--- src/rtl/game_update_ctrl_pkg.sv ---
`default_nettype none
// ============================================================================
// Module      : game_pkg
// Description : Shared constants, state encoding and box-overlap helper for
//               the once-per-frame game-state controller.
// Revision    : 1.0 - initial release
// ============================================================================
package game_pkg;

    // Playfield interior, inclusive, in pixels
    localparam logic [11:0] c_bound_min  = 12'd11;
    localparam logic [11:0] c_x_max      = 12'd1428;
    localparam logic [11:0] c_y_max      = 12'd888;

    // Reset positions
    localparam logic [10:0] c_pos_x_rst  = 11'd720;
    localparam logic [9:0]  c_pos_y_rst  = 10'd450;
    localparam logic [10:0] c_food_x_rst = 11'd300;
    localparam logic [9:0]  c_food_y_rst = 10'd300;

    // Food geometry and candidate window for relocation
    localparam logic [11:0] c_food_half  = 12'd8;
    localparam logic [11:0] c_cand_off   = 12'd19;
    localparam logic [11:0] c_cand_x_max = 12'd1420;
    localparam logic [11:0] c_cand_y_max = 12'd880;

    // LFSR: x^16 + x^14 + x^13 + x^11, taps at bit indices 15,13,12,10
    localparam logic [15:0] c_lfsr_seed  = 16'hACE1;
    localparam logic [15:0] c_lfsr_taps  = 16'hB400;

    typedef enum logic [2:0] {
        IDLE     = 3'd0,
        MOVE     = 3'd1,
        COLLIDE  = 3'd2,
        RELOCATE = 3'd3,
        COMMIT   = 3'd4
    } state_t;

    // Character box (half-size 'half') against a food box (half-size 8).
    // Only additions are used so nothing can wrap below zero.
    function automatic logic box_hit(input logic [11:0] cx,
                                     input logic [11:0] cy,
                                     input logic [11:0] ox,
                                     input logic [11:0] oy,
                                     input logic [11:0] half);
        logic [11:0] reach;
        reach = half + c_food_half;
        return (cx + reach > ox) && (ox + reach > cx) &&
               (cy + reach > oy) && (oy + reach > cy);
    endfunction

endpackage
`default_nettype wire

--- src/rtl/game_update_ctrl_if.sv ---
`default_nettype none
// ============================================================================
// Module      : game_update_ctrl_if
// Description : Frame-timing/button inputs and game-state outputs of the
//               game update controller.
// Revision    : 1.0 - initial release
// ============================================================================
interface game_update_ctrl_if;

    logic        vblank_start;
    logic        btn_up;
    logic        btn_down;
    logic        btn_left;
    logic        btn_right;
    logic [10:0] characterPos_x;
    logic [9:0]  characterPos_y;
    logic [7:0]  characterSize;
    logic [10:0] foodPos_x;
    logic [9:0]  foodPos_y;
    logic [7:0]  score;
    logic        busy;

    // Video timing / input side
    modport master (
        output vblank_start, btn_up, btn_down, btn_left, btn_right,
        input  characterPos_x, characterPos_y, characterSize,
               foodPos_x, foodPos_y, score, busy
    );

    // Controller side
    modport slave (
        input  vblank_start, btn_up, btn_down, btn_left, btn_right,
        output characterPos_x, characterPos_y, characterSize,
               foodPos_x, foodPos_y, score, busy
    );

endinterface
`default_nettype wire

--- src/rtl/game_update_ctrl_lfsr16.sv ---
`default_nettype none
// ============================================================================
// Module      : lfsr16
// Description : Free-running 16-bit Fibonacci LFSR used as the food
//               placement random source.
// Revision    : 1.0 - initial release
// ============================================================================
module lfsr16
    import game_pkg::*;
(
    input  wire logic        clk,
    input  wire logic        rst,
    output logic [15:0]      out
);

    logic [15:0] r_state;
    logic        w_fb;

    // Feedback is the XOR of the tapped bits
    assign w_fb = ^(r_state & c_lfsr_taps);

    // Shift every clock, regardless of controller state
    always_ff @(posedge clk or posedge rst) begin
        if (rst) begin
            r_state <= c_lfsr_seed;
        end else begin
            r_state <= {r_state[14:0], w_fb};
        end
    end

    assign out = r_state;

endmodule
`default_nettype wire

--- src/rtl/game_update_ctrl.sv ---
`default_nettype none
// ============================================================================
// Module      : game_update_ctrl
// Description : Once-per-frame game-state controller. Moves and clamps the
//               character, detects food collisions, grows the character,
//               relocates the food and commits everything atomically.
// Revision    : 1.0 - initial release
// ============================================================================
module game_update_ctrl
    import game_pkg::*;
#(
    parameter int STEP      = 4,
    parameter int SIZE_INIT = 16,
    parameter int SIZE_INC  = 4,
    parameter int SIZE_MAX  = 128,
    parameter int MAX_TRIES = 16
) (
    input  wire logic         clk,
    input  wire logic         rst,
    game_update_ctrl_if.slave bus
);

    localparam int c_try_w = $clog2(MAX_TRIES + 1);

    state_t               r_state;
    logic [3:0]           r_btn;        // {up, down, left, right}
    logic [c_try_w-1:0]   r_try;

    // Shadow copy worked on during the sequence
    logic [10:0]          r_sh_x;
    logic [9:0]           r_sh_y;
    logic [7:0]           r_sh_size;
    logic [10:0]          r_sh_fx;
    logic [9:0]           r_sh_fy;
    logic [7:0]           r_sh_score;

    // Committed, externally visible copy
    logic [10:0]          r_pos_x;
    logic [9:0]           r_pos_y;
    logic [7:0]           r_size;
    logic [10:0]          r_food_x;
    logic [9:0]           r_food_y;
    logic [7:0]           r_score;
    logic                 r_busy;

    logic [15:0]          w_lfsr;
    logic [11:0]          w_half;
    logic [11:0]          w_cx;
    logic [11:0]          w_cy;
    logic [11:0]          w_lo;
    logic [11:0]          w_x_hi;
    logic [11:0]          w_y_hi;
    logic [11:0]          w_nx;
    logic [11:0]          w_ny;
    logic [11:0]          w_mx;
    logic [11:0]          w_my;
    logic                 w_hit;
    logic [11:0]          w_cand_x;
    logic [11:0]          w_cand_y;
    logic                 w_cand_ok;
    logic [8:0]           w_size_sum;
    logic [7:0]           w_size_next;

    lfsr16 u_lfsr (
        .clk (clk),
        .rst (rst),
        .out (w_lfsr)
    );

    // Move/clamp, collision and candidate evaluation on the shadow state
    always_comb begin
        w_half = {5'd0, r_sh_size[7:1]};
        w_cx   = {1'b0, r_sh_x};
        w_cy   = {2'b0, r_sh_y};
        w_lo   = c_bound_min + w_half;
        w_x_hi = c_x_max - w_half;
        w_y_hi = c_y_max - w_half;

        // Opposing buttons cancel; the centre never drops below 11 so
        // subtracting STEP cannot wrap.
        w_nx = w_cx;
        if (r_btn[1] && !r_btn[0]) begin
            w_nx = w_cx - 12'(STEP);
        end else if (r_btn[0] && !r_btn[1]) begin
            w_nx = w_cx + 12'(STEP);
        end
        w_ny = w_cy;
        if (r_btn[3] && !r_btn[2]) begin
            w_ny = w_cy - 12'(STEP);
        end else if (r_btn[2] && !r_btn[3]) begin
            w_ny = w_cy + 12'(STEP);
        end

        // Clamping always runs, which also pulls back a box that grew
        // over a wall on the previous frame.
        w_mx = w_nx;
        if (w_nx < w_lo) begin
            w_mx = w_lo;
        end else if (w_nx > w_x_hi) begin
            w_mx = w_x_hi;
        end
        w_my = w_ny;
        if (w_ny < w_lo) begin
            w_my = w_lo;
        end else if (w_ny > w_y_hi) begin
            w_my = w_y_hi;
        end

        w_hit = box_hit(w_cx, w_cy, {1'b0, r_sh_fx}, {2'b0, r_sh_fy}, w_half);

        // In RELOCATE the shadow size is already the grown size
        w_cand_x  = {1'b0, w_lfsr[10:0]} + c_cand_off;
        w_cand_y  = {2'b0, w_lfsr[15:6]} + c_cand_off;
        w_cand_ok = (w_cand_x <= c_cand_x_max) && (w_cand_y <= c_cand_y_max) &&
                    !box_hit(w_cx, w_cy, w_cand_x, w_cand_y, w_half);

        w_size_sum  = {1'b0, r_sh_size} + 9'(SIZE_INC);
        w_size_next = (w_size_sum > 9'(SIZE_MAX)) ? 8'(SIZE_MAX) : 8'(w_size_sum);
    end

    // Update sequencer: works on the shadow copy, publishes it in COMMIT
    always_ff @(posedge clk or posedge rst) begin
        if (rst) begin
            r_state    <= IDLE;
            r_btn      <= 4'd0;
            r_try      <= '0;
            r_sh_x     <= c_pos_x_rst;
            r_sh_y     <= c_pos_y_rst;
            r_sh_size  <= 8'(SIZE_INIT);
            r_sh_fx    <= c_food_x_rst;
            r_sh_fy    <= c_food_y_rst;
            r_sh_score <= 8'd0;
            r_pos_x    <= c_pos_x_rst;
            r_pos_y    <= c_pos_y_rst;
            r_size     <= 8'(SIZE_INIT);
            r_food_x   <= c_food_x_rst;
            r_food_y   <= c_food_y_rst;
            r_score    <= 8'd0;
            r_busy     <= 1'b0;
        end else begin
            case (r_state)
                IDLE: begin
                    if (bus.vblank_start) begin
                        r_btn   <= {bus.btn_up, bus.btn_down, bus.btn_left, bus.btn_right};
                        r_busy  <= 1'b1;
                        r_state <= MOVE;
                    end
                end
                MOVE: begin
                    r_sh_x  <= 11'(w_mx);
                    r_sh_y  <= 10'(w_my);
                    r_state <= COLLIDE;
                end
                COLLIDE: begin
                    if (w_hit) begin
                        if (r_sh_score != 8'hFF) begin
                            r_sh_score <= r_sh_score + 8'd1;
                        end
                        r_sh_size <= w_size_next;
                        r_try     <= '0;
                        r_state   <= RELOCATE;
                    end else begin
                        r_state <= COMMIT;
                    end
                end
                RELOCATE: begin
                    if (w_cand_ok) begin
                        r_sh_fx <= 11'(w_cand_x);
                        r_sh_fy <= 10'(w_cand_y);
                        r_state <= COMMIT;
                    end else if (r_try == c_try_w'(MAX_TRIES - 1)) begin
                        r_sh_fx <= c_pos_x_rst;
                        r_sh_fy <= c_pos_y_rst;
                        r_state <= COMMIT;
                    end else begin
                        r_try <= r_try + 1'b1;
                    end
                end
                COMMIT: begin
                    r_pos_x  <= r_sh_x;
                    r_pos_y  <= r_sh_y;
                    r_size   <= r_sh_size;
                    r_food_x <= r_sh_fx;
                    r_food_y <= r_sh_fy;
                    r_score  <= r_sh_score;
                    r_busy   <= 1'b0;
                    r_state  <= IDLE;
                end
                default: begin
                    r_busy  <= 1'b0;
                    r_state <= IDLE;
                end
            endcase
        end
    end

    assign bus.characterPos_x = r_pos_x;
    assign bus.characterPos_y = r_pos_y;
    assign bus.characterSize  = r_size;
    assign bus.foodPos_x      = r_food_x;
    assign bus.foodPos_y      = r_food_y;
    assign bus.score          = r_score;
    assign bus.busy           = r_busy;

endmodule
`default_nettype wire

--- src/flat_wrapper.sv ---
// flat-port wrapper written by rule: the top's interface ports become plain ports
module game_update_ctrl_flat import game_pkg::*;
#(
    parameter int STEP      = 4,
    parameter int SIZE_INIT = 16,
    parameter int SIZE_INC  = 4,
    parameter int SIZE_MAX  = 128,
    parameter int MAX_TRIES = 16
)
  (clk, rst, bus_vblank_start, bus_btn_up, bus_btn_down, bus_btn_left, bus_btn_right, bus_characterPos_x, bus_characterPos_y, bus_characterSize, bus_foodPos_x, bus_foodPos_y, bus_score, bus_busy);
  game_update_ctrl_if bus_i ();
  input  wire logic clk;
  input  wire logic rst;
  input wire logic [$bits(bus_i.vblank_start)-1:0] bus_vblank_start;
  input wire logic [$bits(bus_i.btn_up)-1:0] bus_btn_up;
  input wire logic [$bits(bus_i.btn_down)-1:0] bus_btn_down;
  input wire logic [$bits(bus_i.btn_left)-1:0] bus_btn_left;
  input wire logic [$bits(bus_i.btn_right)-1:0] bus_btn_right;
  output wire logic [$bits(bus_i.characterPos_x)-1:0] bus_characterPos_x;
  output wire logic [$bits(bus_i.characterPos_y)-1:0] bus_characterPos_y;
  output wire logic [$bits(bus_i.characterSize)-1:0] bus_characterSize;
  output wire logic [$bits(bus_i.foodPos_x)-1:0] bus_foodPos_x;
  output wire logic [$bits(bus_i.foodPos_y)-1:0] bus_foodPos_y;
  output wire logic [$bits(bus_i.score)-1:0] bus_score;
  output wire logic [$bits(bus_i.busy)-1:0] bus_busy;
  assign bus_i.vblank_start = bus_vblank_start;
  assign bus_i.btn_up = bus_btn_up;
  assign bus_i.btn_down = bus_btn_down;
  assign bus_i.btn_left = bus_btn_left;
  assign bus_i.btn_right = bus_btn_right;
  assign bus_characterPos_x = bus_i.characterPos_x;
  assign bus_characterPos_y = bus_i.characterPos_y;
  assign bus_characterSize = bus_i.characterSize;
  assign bus_foodPos_x = bus_i.foodPos_x;
  assign bus_foodPos_y = bus_i.foodPos_y;
  assign bus_score = bus_i.score;
  assign bus_busy = bus_i.busy;
  game_update_ctrl #(.STEP(STEP), .SIZE_INIT(SIZE_INIT), .SIZE_INC(SIZE_INC), .SIZE_MAX(SIZE_MAX), .MAX_TRIES(MAX_TRIES)) u_core (.clk(clk), .rst(rst), .bus(bus_i));
endmodule
--- config.mk ---
export PLATFORM = asap7
export DESIGN_NAME = game_update_ctrl_flat
export DESIGN_NICKNAME = d
export VERILOG_FILES = /design/src/rtl/game_update_ctrl_pkg.sv /design/src/rtl/game_update_ctrl_if.sv /design/src/rtl/game_update_ctrl_lfsr16.sv /design/src/rtl/game_update_ctrl.sv /design/src/flat_wrapper.sv
export SDC_FILE = /design/constraint.sdc
export NUM_CORES = 1
export LEC_CHECK = 0
export BUFFER_PORTS_ARGS = -buffer_cell BUFx2_ASAP7_75t_R
export CORE_MARGIN = 0.75
export CORE_UTILIZATION = 50
export CORNER = WC
export DETAILED_ROUTE_END_ITERATION = 7
export PLACE_DENSITY = 0.72
export SYNTH_ARGS = -nofsm -noshare
export SYNTH_HDL_FRONTEND = slang
export SYNTH_HIERARCHICAL = 1
export SYNTH_MINIMUM_KEEP_SIZE = 0
export SYNTH_SLANG_ARGS = --single-unit
--- constraint.sdc ---
# times in ps, capacitances in fF
create_clock -name clk -period 1199 [get_ports clk]
set_clock_uncertainty 15 [all_clocks]
set_input_delay 239.8 -clock clk [delete_from_list [all_inputs] [get_ports clk]]
set_output_delay 239.8 -clock clk [all_outputs]
set_load 1 [all_outputs]
==> metrics.txt, run 1 <==
Primary FF master, synth=DFFASRHQNx1; Final min period=1142 ps; DRT iter0 DRCs=346; NumNets Final=1686; power density over the cells=4950 nW/um^2; first-pass GRT wire length=6.81 mm; Worst setup SP type=register; GRT Total Usage=12.3%; die width=21.0 um; CTS tree=done; Sw Share=41.4%; post-synth top area cell=DFFASRHQNx1; DRC viols=0; Mapped Avg Cell Area=0.129 um^2; drt total wl=4.47 mm; Worst Reg-to-Reg Cells=21; cell with the most instances after synthesis=INVx1; post-cts gate resize count=0; switching pwr=0.425 mW; synth warn=34; leakage power=2270 nW; Final HPWL DP=3.47 mm; fmax=875 MHz; layout cell share with drive strength beyond 1=38.2%; Pre-antenna DRT Iters=4; via/cell ratio=7.98; Post-CTS Hold Fix Bufs=0; root buf cell=BUFx4; R2R Setup Slk=57 ps; area of the multi-input gates=121 um^2; TritonCTS Buffers=17; H-tree levels=4; # setup viols final=0; input/output buffers=63; Worst Max-Slew Pin Slew=267 ps; fin. max-slew vios=0; WL/cell=2.46 um; Worst VDD drop=1820 uV; flop and latch count out of synthesis=141; Comb pwr share=69.3%; cell area after layout=208 um^2; Hold Vio Cnt, Final=0; Reg area=53.5 um^2; Layout Cells excl Fill=1816; TNS Setup=0 ps; fill count=1964; number of global-route vias before repair=12.5k; P&R area growth vs syn=8.80%; reg-to-reg endpoint=u_core/r_sh_fy[1]$_DFFE_PP0P_; clock share of power=10.4%; critical-path maximum fanout=22; Clock Pin Slew Worst Setup and Hold Paths=24 ps; Setup WS pre-CTS=72.5 ps; post-synthesis cell area=191 um^2; Req. time, crit path=1279 ps; GRT overflow=0; async set or reset register ratio after synthesis=100%; Power, Total=1.03 mW; Synth cell types=53; via count=14.5k; Hold Path Cell Cnt=1; I/O pin total=66; Synth top area share=28.0%; # rows=72; Hold Crit Class=reg2reg; CP Launch Point=u_core/r_sh_size[2]$_DFFE_PP0P_; Chip Height=21.0 um; pin count of the biggest net entering global routing=68; RSZ-0062 raised after global routing=false; relative slew slack=16.5%; post-CTS setup buffer count=0; clock latency at the later pin of the worst-skew pair=128 ps; Sink Count=141; Max Cap Violations=0; Bufs on Longest Clock Path=2; antenna-violating nets left=0; critical path type=reg2reg; reg-to-reg critical path startpoint=u_core/r_sh_size[2]$_DFFE_PP0P_; Internal=0.600 mW; CP Capture Type=register; Area contributors post-synth=DFFASRHQNx1 (28%), XNOR2x2 (8.9%), OA21x2 (7.2%); placed inst area=203 um^2; core area=379 um^2; Placed Instances=1786; Synth top cells by count=INVx1 (190), DFFASRHQNx1 (141), OA21x2 (135), NAND2x1 (109), XNOR2x2 (106); die area=442 um^2; Setup WS post-layout=56.6 ps; Cells after Synth=1478; sequential element share of the synthesized area=28.0%; Critical Path Sink=u_core/r_sh_fy[1]$_DFFE_PP0P_; Period Utilization, post-route=95.3%; GPL Wtd Cong=0.622; share of power burned in registers=20.4%; initial core utilization=50.4%; n_diodes=0; status=completed; WP data arrival=1223 ps
-- power groups by stage --
stage,clock network (mW),registers (mW),logic (mW)
after CTS,0.107,0.208,0.708
after detailed placement,0,0.210,0.706
after floorplan,0,0.191,0.636
after global routing,0.111,0.212,0.742
after global placement,0,0.210,0.700
final,0.106,0.209,0.711
-- through the flow --
step / util [%] / hold WS, ps
after detailed placement: 53.5 / 69.3
final: 54.8 / 68.1
after floorplan: - / 55.2
after CTS: 54.8 / 67.4
after global routing: 54.8 / 71.5
after global placement: 53.5 / 68.3
-- routing by layer --
| layer | routed length (um) | GRT usage [%] |
|---|---|---|
| M5 | 87 | 2.54 |
| M4 | 536 | 3.19 |
| M3 | 2230 | 25.2 |
| M7 | 0 | 0 |
| M2 | 1620 | 29.1 |
| M6 | 0 | 0 |
-- sequential cells by signal, summed over array words and instances (netlist names), 11 cells and up --
register and count:
u_core/u_lfsr/out 16, u_core/r_sh_x 11, u_core/bus.characterPos_x 11, u_core/r_sh_fx 11
u_core/bus.foodPos_x 11
-- worst max-delay path, cell delays in order (launching register included) --
cell	delay, ps
DFFASRHQNx1	106
OR2x2	55
FAx1	70
INVx1	38
OA21x2	46
AOI21x1	31
NAND2x1	21
MAJx2	45
MAJx2	47
FAx1	86
XOR2x2	71
INVx1	18
OR5x1	73
AND4x1	35
OA21x2	30
AO21x1	34
AO221x1	49
AO211x2	44
OA31x2	47
NAND2x1	19
BUFx3	69
OA21x2	53
-- placed cells by master (no fill, tap or decap), types with 9 or more instances in the layout --
cell | netlist | final
INVx1 | 190 | 189
TIEHIx1 | 2 | 142
DFFASRHQNx1 | 141 | 141
OA21x2 | 135 | 135
NAND2x1 | 109 | 109
XNOR2x2 | 106 | 106
BUFx2 | 74 | 105
AO21x1 | 103 | 103
OR3x1 | 59 | 59
MAJx2 | 57 | 57
OA211x2 | 49 | 49
AND2x2 | 42 | 42
NOR2x1 | 42 | 42
AND3x1 | 38 | 38
OR2x2 | 33 | 33
OAI21x1 | 30 | 30
XOR2x2 | 29 | 29
AOI21x1 | 27 | 27
OR4x1 | 22 | 22
BUFx10 | 0 | 20
FAx1 | 18 | 18
AO32x1 | 15 | 15
AND4x1 | 15 | 15
AO221x1 | 14 | 14
OR5x1 | 11 | 11
AOI211x1 | 10 | 10
AO22x1 | 10 | 10
NOR3x1 | 9 | 9
-- cell families after synthesis --
family / Yosys count / synth area share, %
compound gates: 443 / 26.8
simple gates: 390 / 19.0
buf+inv: 284 / 8.28
xor+xnor: 142 / 12.0
flops: 141 / 28.0
fa+ha+maj: 75 / 5.85
other cells: 3 / 0.0688
-- how the worst min path moves through the flow --
stage / startpoint / to / slack, ps
after floorplan: u_core/u_lfsr/out[4]$_DFF_PP0_ / u_core/u_lfsr/out[5]$_DFF_PP1_ / 55
after global placement: u_core/bus.busy$_DFFE_PP0P_ / u_core/bus.busy$_DFFE_PP0P_ / 68
after detailed placement: u_core/bus.busy$_DFFE_PP0P_ / u_core/bus.busy$_DFFE_PP0P_ / 69
after CTS: u_core/u_lfsr/out[14]$_DFF_PP0_ / u_core/u_lfsr/out[15]$_DFF_PP1_ / 67
after global routing: u_core/bus.busy$_DFFE_PP0P_ / u_core/bus.busy$_DFFE_PP0P_ / 71
final: u_core/u_lfsr/out[14]$_DFF_PP0_ / u_core/u_lfsr/out[15]$_DFF_PP1_ / 68
-- final cells by class --
| type | count | share of cell area, % |
|---|---|---|
| Multi-Input combinational cell | 1050 | 58.5 |
| Sequential cell | 141 | 25.7 |
| Timing Repair Buffer | 113 | 4.15 |
| Inverter | 193 | 4.12 |
| Tie cell | 145 | 3.05 |
| Clock buffer | 22 | 2.10 |
| Tap cell | 144 | 2.02 |
| Clock inverter | 8 | 0.316 |
Power figures use the tool's default switching activity.
==> run 2, diff against run 1 <==
--- a/config.mk
+++ b/config.mk
@@ -11,6 +11,7 @@
 export CORNER = WC
 export DETAILED_ROUTE_END_ITERATION = 7
 export PLACE_DENSITY = 0.72
+export RECOVER_POWER = 50
 export SYNTH_ARGS = -nofsm -noshare
 export SYNTH_HDL_FRONTEND = slang
 export SYNTH_HIERARCHICAL = 1
==> run 2 against run 1 <==
Core utilization is essentially flat; sequential power hardly changed; critical path depth unchanged; the run now ends with slew limit unresolved; power grew 0.22%; highest routed layer unchanged; largest power group unchanged; fmax shrank 0.26%; final cell count unchanged; non-clock buffer count is the same; worst hold slack gained 0.48 ps; combinational power about the same; flip-flop and latch count is the same; design area barely moved; die area did not move.
==> metrics.txt, run 2 (synthesized netlist as in run 1, its figures left out) <==
Setup WS post-layout=53.6 ps; DRT M2 WL=1.61 mm; cell family with most CP delay=compound AO/OA/AOI/OAI gates; relative slew slack=-77.0%; wire length on M4=539 um; H-tree levels=4; Worst VDD drop=1820 uV; initial core utilization=50.4%; antenna-violating nets left=0; Bufs on Longest Clock Path=2; first-pass GRT wire length=6.81 mm; Hold Vio Cnt, Final=0; GPL Wtd Cong=0.622; failing checks=slew limit; Hold Path Cell Cnt=1; # rows=72; crit-path cells=OR2x2 -> FAx1 -> INVx1 -> OA21x2 -> AOI21x1 -> NAND2x1 -> MAJx2 -> MAJx2 -> FAx1 -> XOR2x2 -> INVx1 -> OR5x1 -> AND4x1 -> OA21x2 -> AO21x1 -> AO221x1 -> AO211x2 -> OA31x2 -> BUFx5 -> OR3x1 -> OAI21x1; Pre-antenna DRT Iters=4; I/O pin total=66; most common cell after layout, fill and taps aside=INVx1; critical path depth=21; Period Utilization, post-route=95.5%; layout cell share with drive strength beyond 1=38.1%; Final min period=1145 ps; number of global-route vias before repair=12.5k; DRC viols=0; clock latency at the later pin of the worst-skew pair=128 ps; NumNets Final=1686; drt total wl=4.48 mm; Worst setup SP type=register; Max Cap Violations=0; root buf cell=BUFx4; Largest register FFs=16; TritonCTS Buffers=17; n_diodes=0; Chip Height=21.0 um; Comb pwr share=69.3%; Worst Max-Slew Pin Slew=567 ps; fin. max-slew vios=167; core area=379 um^2; GRT overflow=0; fmax=873 MHz; Post-CTS Hold Fix Bufs=0; critical-path maximum fanout=21; status=finished, violations left; TNS Setup=0 ps; via count=14.4k; GRT Total Usage=12.3%; most frequent cells in the layout=INVx1 (190), TIEHIx1 (142), DFFASRHQNx1 (141); CP Capture Type=register; Clock Pin Slew Worst Setup and Hold Paths=24 ps; critical path type=reg2reg; P&R area growth vs syn=8.73%; CP peak stage delay=107 ps; Req. time, crit path=1275 ps; Worst Reg-to-Reg Cells=21; WP data arrival=1221 ps; Sw Share=41.3%; input/output buffers=63; # setup viols final=0; power density over the cells=4960 nW/um^2; share of power burned in registers=20.3%; WL/cell=2.46 um; post-CTS setup buffer count=0; fin util=54.8%; Sink Count=141; switching pwr=0.425 mW; CP max stage cell=DFFASRHQNx1; Hold Crit Class=reg2reg; Power, Total=1.03 mW; pin count of the biggest net entering global routing=68; via/cell ratio=7.95; post-cts gate resize count=0; Final HPWL DP=3.47 mm; die area=442 um^2; M3 WL post-DR=2.23 mm; CP bufs+invs=3; die width=21.0 um; CTS tree=done; RSZ-0062 raised after global routing=false; Setup WS pre-CTS=72.5 ps; worst hold slack=68.6 ps; leakage power=2270 nW; DRT iter0 DRCs=362; clock share of power=10.3%; Internal=0.602 mW
run 2: cell count changes in the layout (fill, tap and decap cells not counted):
cell and change:
INVx1 +1, BUFx2 +2, INVx4 -1, BUFx5 -2
run 2: metrics by stage:
stage	instance area, um^2	instances
after floorplan	197	1620
final	207	1816
after CTS	208	1816
after global routing	207	1816
after detailed placement	203	1786
after global placement	203	1786
run 2: worst paths after layout:
path	startpoint	endpoint	slack [ps]
max	u_core/r_sh_size[2]$_DFFE_PP0P_	u_core/r_sh_fy[5]$_DFFE_PP1P_	54
min	u_core/bus.busy$_DFFE_PP0P_	u_core/bus.busy$_DFFE_PP0P_	69
max reg2reg	u_core/r_sh_size[2]$_DFFE_PP0P_	u_core/r_sh_fy[5]$_DFFE_PP1P_	54
min reg2reg	u_core/bus.busy$_DFFE_PP0P_	u_core/bus.busy$_DFFE_PP0P_	69
max in group asynchronous	rst	u_core/bus.characterPos_y[8]$_DFFE_PP1P_	396
min in group asynchronous	rst	u_core/u_lfsr/out[3]$_DFF_PP0_	153
run 2: layout make-up:
| class | count | area [um^2] |
|---|---|---|
| Timing Repair Buffer | 113 | 8.53 |
| Tap cell | 144 | 4.20 |
| Inverter | 193 | 8.51 |
| Multi-Input combinational cell | 1050 | 121 |
| Sequential cell | 141 | 53.5 |
| Clock inverter | 8 | 0.656 |
| Tie cell | 145 | 6.34 |
| Clock buffer | 22 | 4.36 |
| Fill cell | 1967 | 171 |
run 2: per-layer routing:
layer  share of wire (%)  up-vias  track usage, %
M1                     -     5261               -
M2                    36     8089            29.1
M3                    50     1008            25.2
M4                    12       75            3.19
M5                   2.0        0            2.54
M6                     0        0               0
M7                     0        -               0
run 2: power by group through the flow:
stage | Clock, mW | Sequential [mW] | Combinational, mW
3_3_place_gp | 0 | 0.210 | 0.700
6_report | 0.106 | 0.209 | 0.714
2_1_floorplan | 0 | 0.191 | 0.636
4_1_cts | 0.107 | 0.208 | 0.708
3_5_place_dp | 0 | 0.210 | 0.706
5_1_grt | 0.111 | 0.212 | 0.743
==> run 3, diff against run 2 <==
--- a/config.mk
+++ b/config.mk
@@ -7,10 +7,9 @@
 export LEC_CHECK = 0
 export BUFFER_PORTS_ARGS = -buffer_cell BUFx2_ASAP7_75t_R
 export CORE_MARGIN = 0.75
-export CORE_UTILIZATION = 50
+export CORE_UTILIZATION = 40
 export CORNER = WC
 export DETAILED_ROUTE_END_ITERATION = 7
-export PLACE_DENSITY = 0.72
 export RECOVER_POWER = 50
 export SYNTH_ARGS = -nofsm -noshare
 export SYNTH_HDL_FRONTEND = slang
==> constraint.sdc (replaced) <==
# times in ps, capacitances in fF
create_clock -name clk -period 1390 [get_ports clk]
set_clock_uncertainty 15 [all_clocks]
set_input_delay 278 -clock clk [delete_from_list [all_inputs] [get_ports clk]]
set_output_delay 278 -clock clk [all_outputs]
set_load 1 [all_outputs]
==> run 3 against run 2 <==
The run still ends with slew limit unresolved; sequential share of layout area fell by 0.19 points; critical endpoint is now u_core/r_sh_fx[1]$_DFFE_PP0P_; highest routed layer unchanged; sequential power fell by 14%; register-to-register slack improved by 82 ps; largest cell class unchanged; worst hold slack got worse by 0.34 ps; via count barely moved; routed wire length rose by 3.7%; first-iteration DRC count rose by 12%; global-route usage fell by 1.9 points; critical path type unchanged; final cell count barely moved; core utilization fell by 10 points; non-clock buffer count fell by 19.
==> metrics.txt, run 3 (synthesized netlist as in run 1, its figures left out) <==
CTS tree=done; # setup viols final=0; Layout Cells excl Fill=1815; M3 WL post-DR=2.33 mm; root buf cell=BUFx8; power density over the cells=4400 nW/um^2; WL/cell=2.56 um; Power, Total=0.920 mW; antenna-violating nets left=0; die area=545 um^2; # rows=80; Final HPWL DP=3.53 mm; share of power burned in registers=19.5%; switching pwr=0.376 mW; TritonCTS Buffers=17; P&R area growth vs syn=9.56%; RSZ-0062 raised after global routing=false; DRC viols=0; layout cell share with drive strength beyond 1=37.5%; Req. time, crit path=1455 ps; leakage power=2280 nW; DRT M2 WL=1.82 mm; fin util=44.4%; Sink Count=141; first-pass GRT wire length=6.94 mm; post-CTS setup buffer count=0; Hold Crit Class=reg2reg; Largest register FFs=16; n_diodes=0; via/cell ratio=7.95; most frequent cells in the layout=INVx1 (190), TIEHIx1 (142), DFFASRHQNx1 (141); Worst VDD drop=2350 uV; Worst Max-Slew Pin Slew=657 ps; number of global-route vias before repair=12.3k; input/output buffers=63; critical-path maximum fanout=36; TNS Setup=0 ps; post-cts gate resize count=0; H-tree levels=4; GPL Wtd Cong=0.586; Comb pwr share=67.0%; relative slew slack=-105%; most common cell after layout, fill and taps aside=INVx1; clock share of power=13.5%; fill count=2369; Placed Instances=1783; status=finished, violations left; Sw Share=40.9%; Bufs on Longest Clock Path=2; GRT overflow=0; GRT Total Usage=10.4%; fin. max-slew vios=173; Internal=0.541 mW; Pre-antenna DRT Iters=4; initial core utilization=40.5%; clock latency at the later pin of the worst-skew pair=125 ps; failing checks=slew limit; Chip Height=23.3 um; Final min period=1255 ps; DRT iter0 DRCs=407; I/O pin total=66; NumNets Final=1667; Period Utilization, post-route=90.3%; die width=23.3 um; pin count of the biggest net entering global routing=72; wire length on M4=408 um; fmax=797 MHz; Max Cap Violations=0; Worst setup SP type=register; Clock Pin Slew Worst Setup and Hold Paths=21 ps; via count=14.4k; critical path type=reg2reg; WP data arrival=1320 ps; core area=471 um^2; Hold Vio Cnt, Final=0; CP Capture Type=register; drt total wl=4.64 mm; Post-CTS Hold Fix Bufs=0
-- run 3: changes by cell type in the layout (fill, tap and decap cells not counted), sizes merged --
cell     change
CKINVDC      +3
BUF         -20
-- run 3: metrics by stage --
| stage | instance area [um^2] | setup WS [ps] | hold slack, ps |
|---|---|---|---|
| after floorplan | 197 | 188 | 55.2 |
| after global placement | 201 | 171 | 68.4 |
| after detailed placement | 201 | 162 | 71.1 |
| after CTS | 209 | 161 | 68.9 |
| after global routing | 209 | 107 | 72.6 |
| final | 209 | 135 | 68.2 |
-- run 3: worst paths after layout --
check	startpoint	end	slack [ps]	cells past startpoint
setup / recovery	u_core/r_sh_size[4]$_DFFE_PP1P_	u_core/r_sh_fx[1]$_DFFE_PP0P_	135	19
hold / removal	u_core/u_lfsr/out[9]$_DFF_PP0_	u_core/u_lfsr/out[10]$_DFF_PP1_	68	1
setup reg to reg	u_core/r_sh_size[4]$_DFFE_PP1P_	u_core/r_sh_fx[1]$_DFFE_PP0P_	135	19
hold reg to reg	u_core/u_lfsr/out[9]$_DFF_PP0_	u_core/u_lfsr/out[10]$_DFF_PP1_	68	1
max in group asynchronous	rst	u_core/r_sh_y[7]$_DFFE_PP1P_	503	3
min in group asynchronous	rst	u_core/u_lfsr/out[2]$_DFF_PP0_	211	2
-- run 3: cell type report --
type	count	area [um^2]	area share, %
Clock buffer	21	5.99	2.87
Clock inverter	11	1.78	0.851
Inverter	193	8.51	4.07
Multi-Input combinational cell	1050	121	58.1
Sequential cell	141	53.5	25.6
Tap cell	160	4.67	2.23
Tie cell	145	6.34	3.03
Timing Repair Buffer	94	6.88	3.29
-- run 3: per-layer routing --
layer,vias to the layer above,share of wire [%],track usage (%)
M2,8315,39,24.5
M3,810,50,21.4
M6,0,0,0
M1,5226,-,-
M7,-,0,0
M4,79,8.8,2.90
M5,0,1.7,1.95
-- run 3: power groups by stage --
stage	registers [mW]	logic, mW	clock network (mW)
2_1_floorplan	0.164	0.549	0
3_3_place_gp	0.180	0.607	0
3_5_place_dp	0.181	0.611	0
4_1_cts	0.179	0.613	0.126
5_1_grt	0.182	0.643	0.130
6_report	0.179	0.617	0.124
-- run 3: worst max-delay path, cell delays in order (launching register included) --
cell         delay [ps]
DFFASRHQNx1         120
BUFx3                98
AND2x2               72
AOI21x1              33
NAND2x1              21
MAJx2                45
MAJx2                47
FAx1                146
XOR2x2               80
INVx1                19
OR5x1                72
AND4x1               35
OA21x2               30
AO21x1               33
AO221x1              48
AO211x2              42
OA31x2               50
NAND2x1              64
BUFx3                73
OA21x2               47
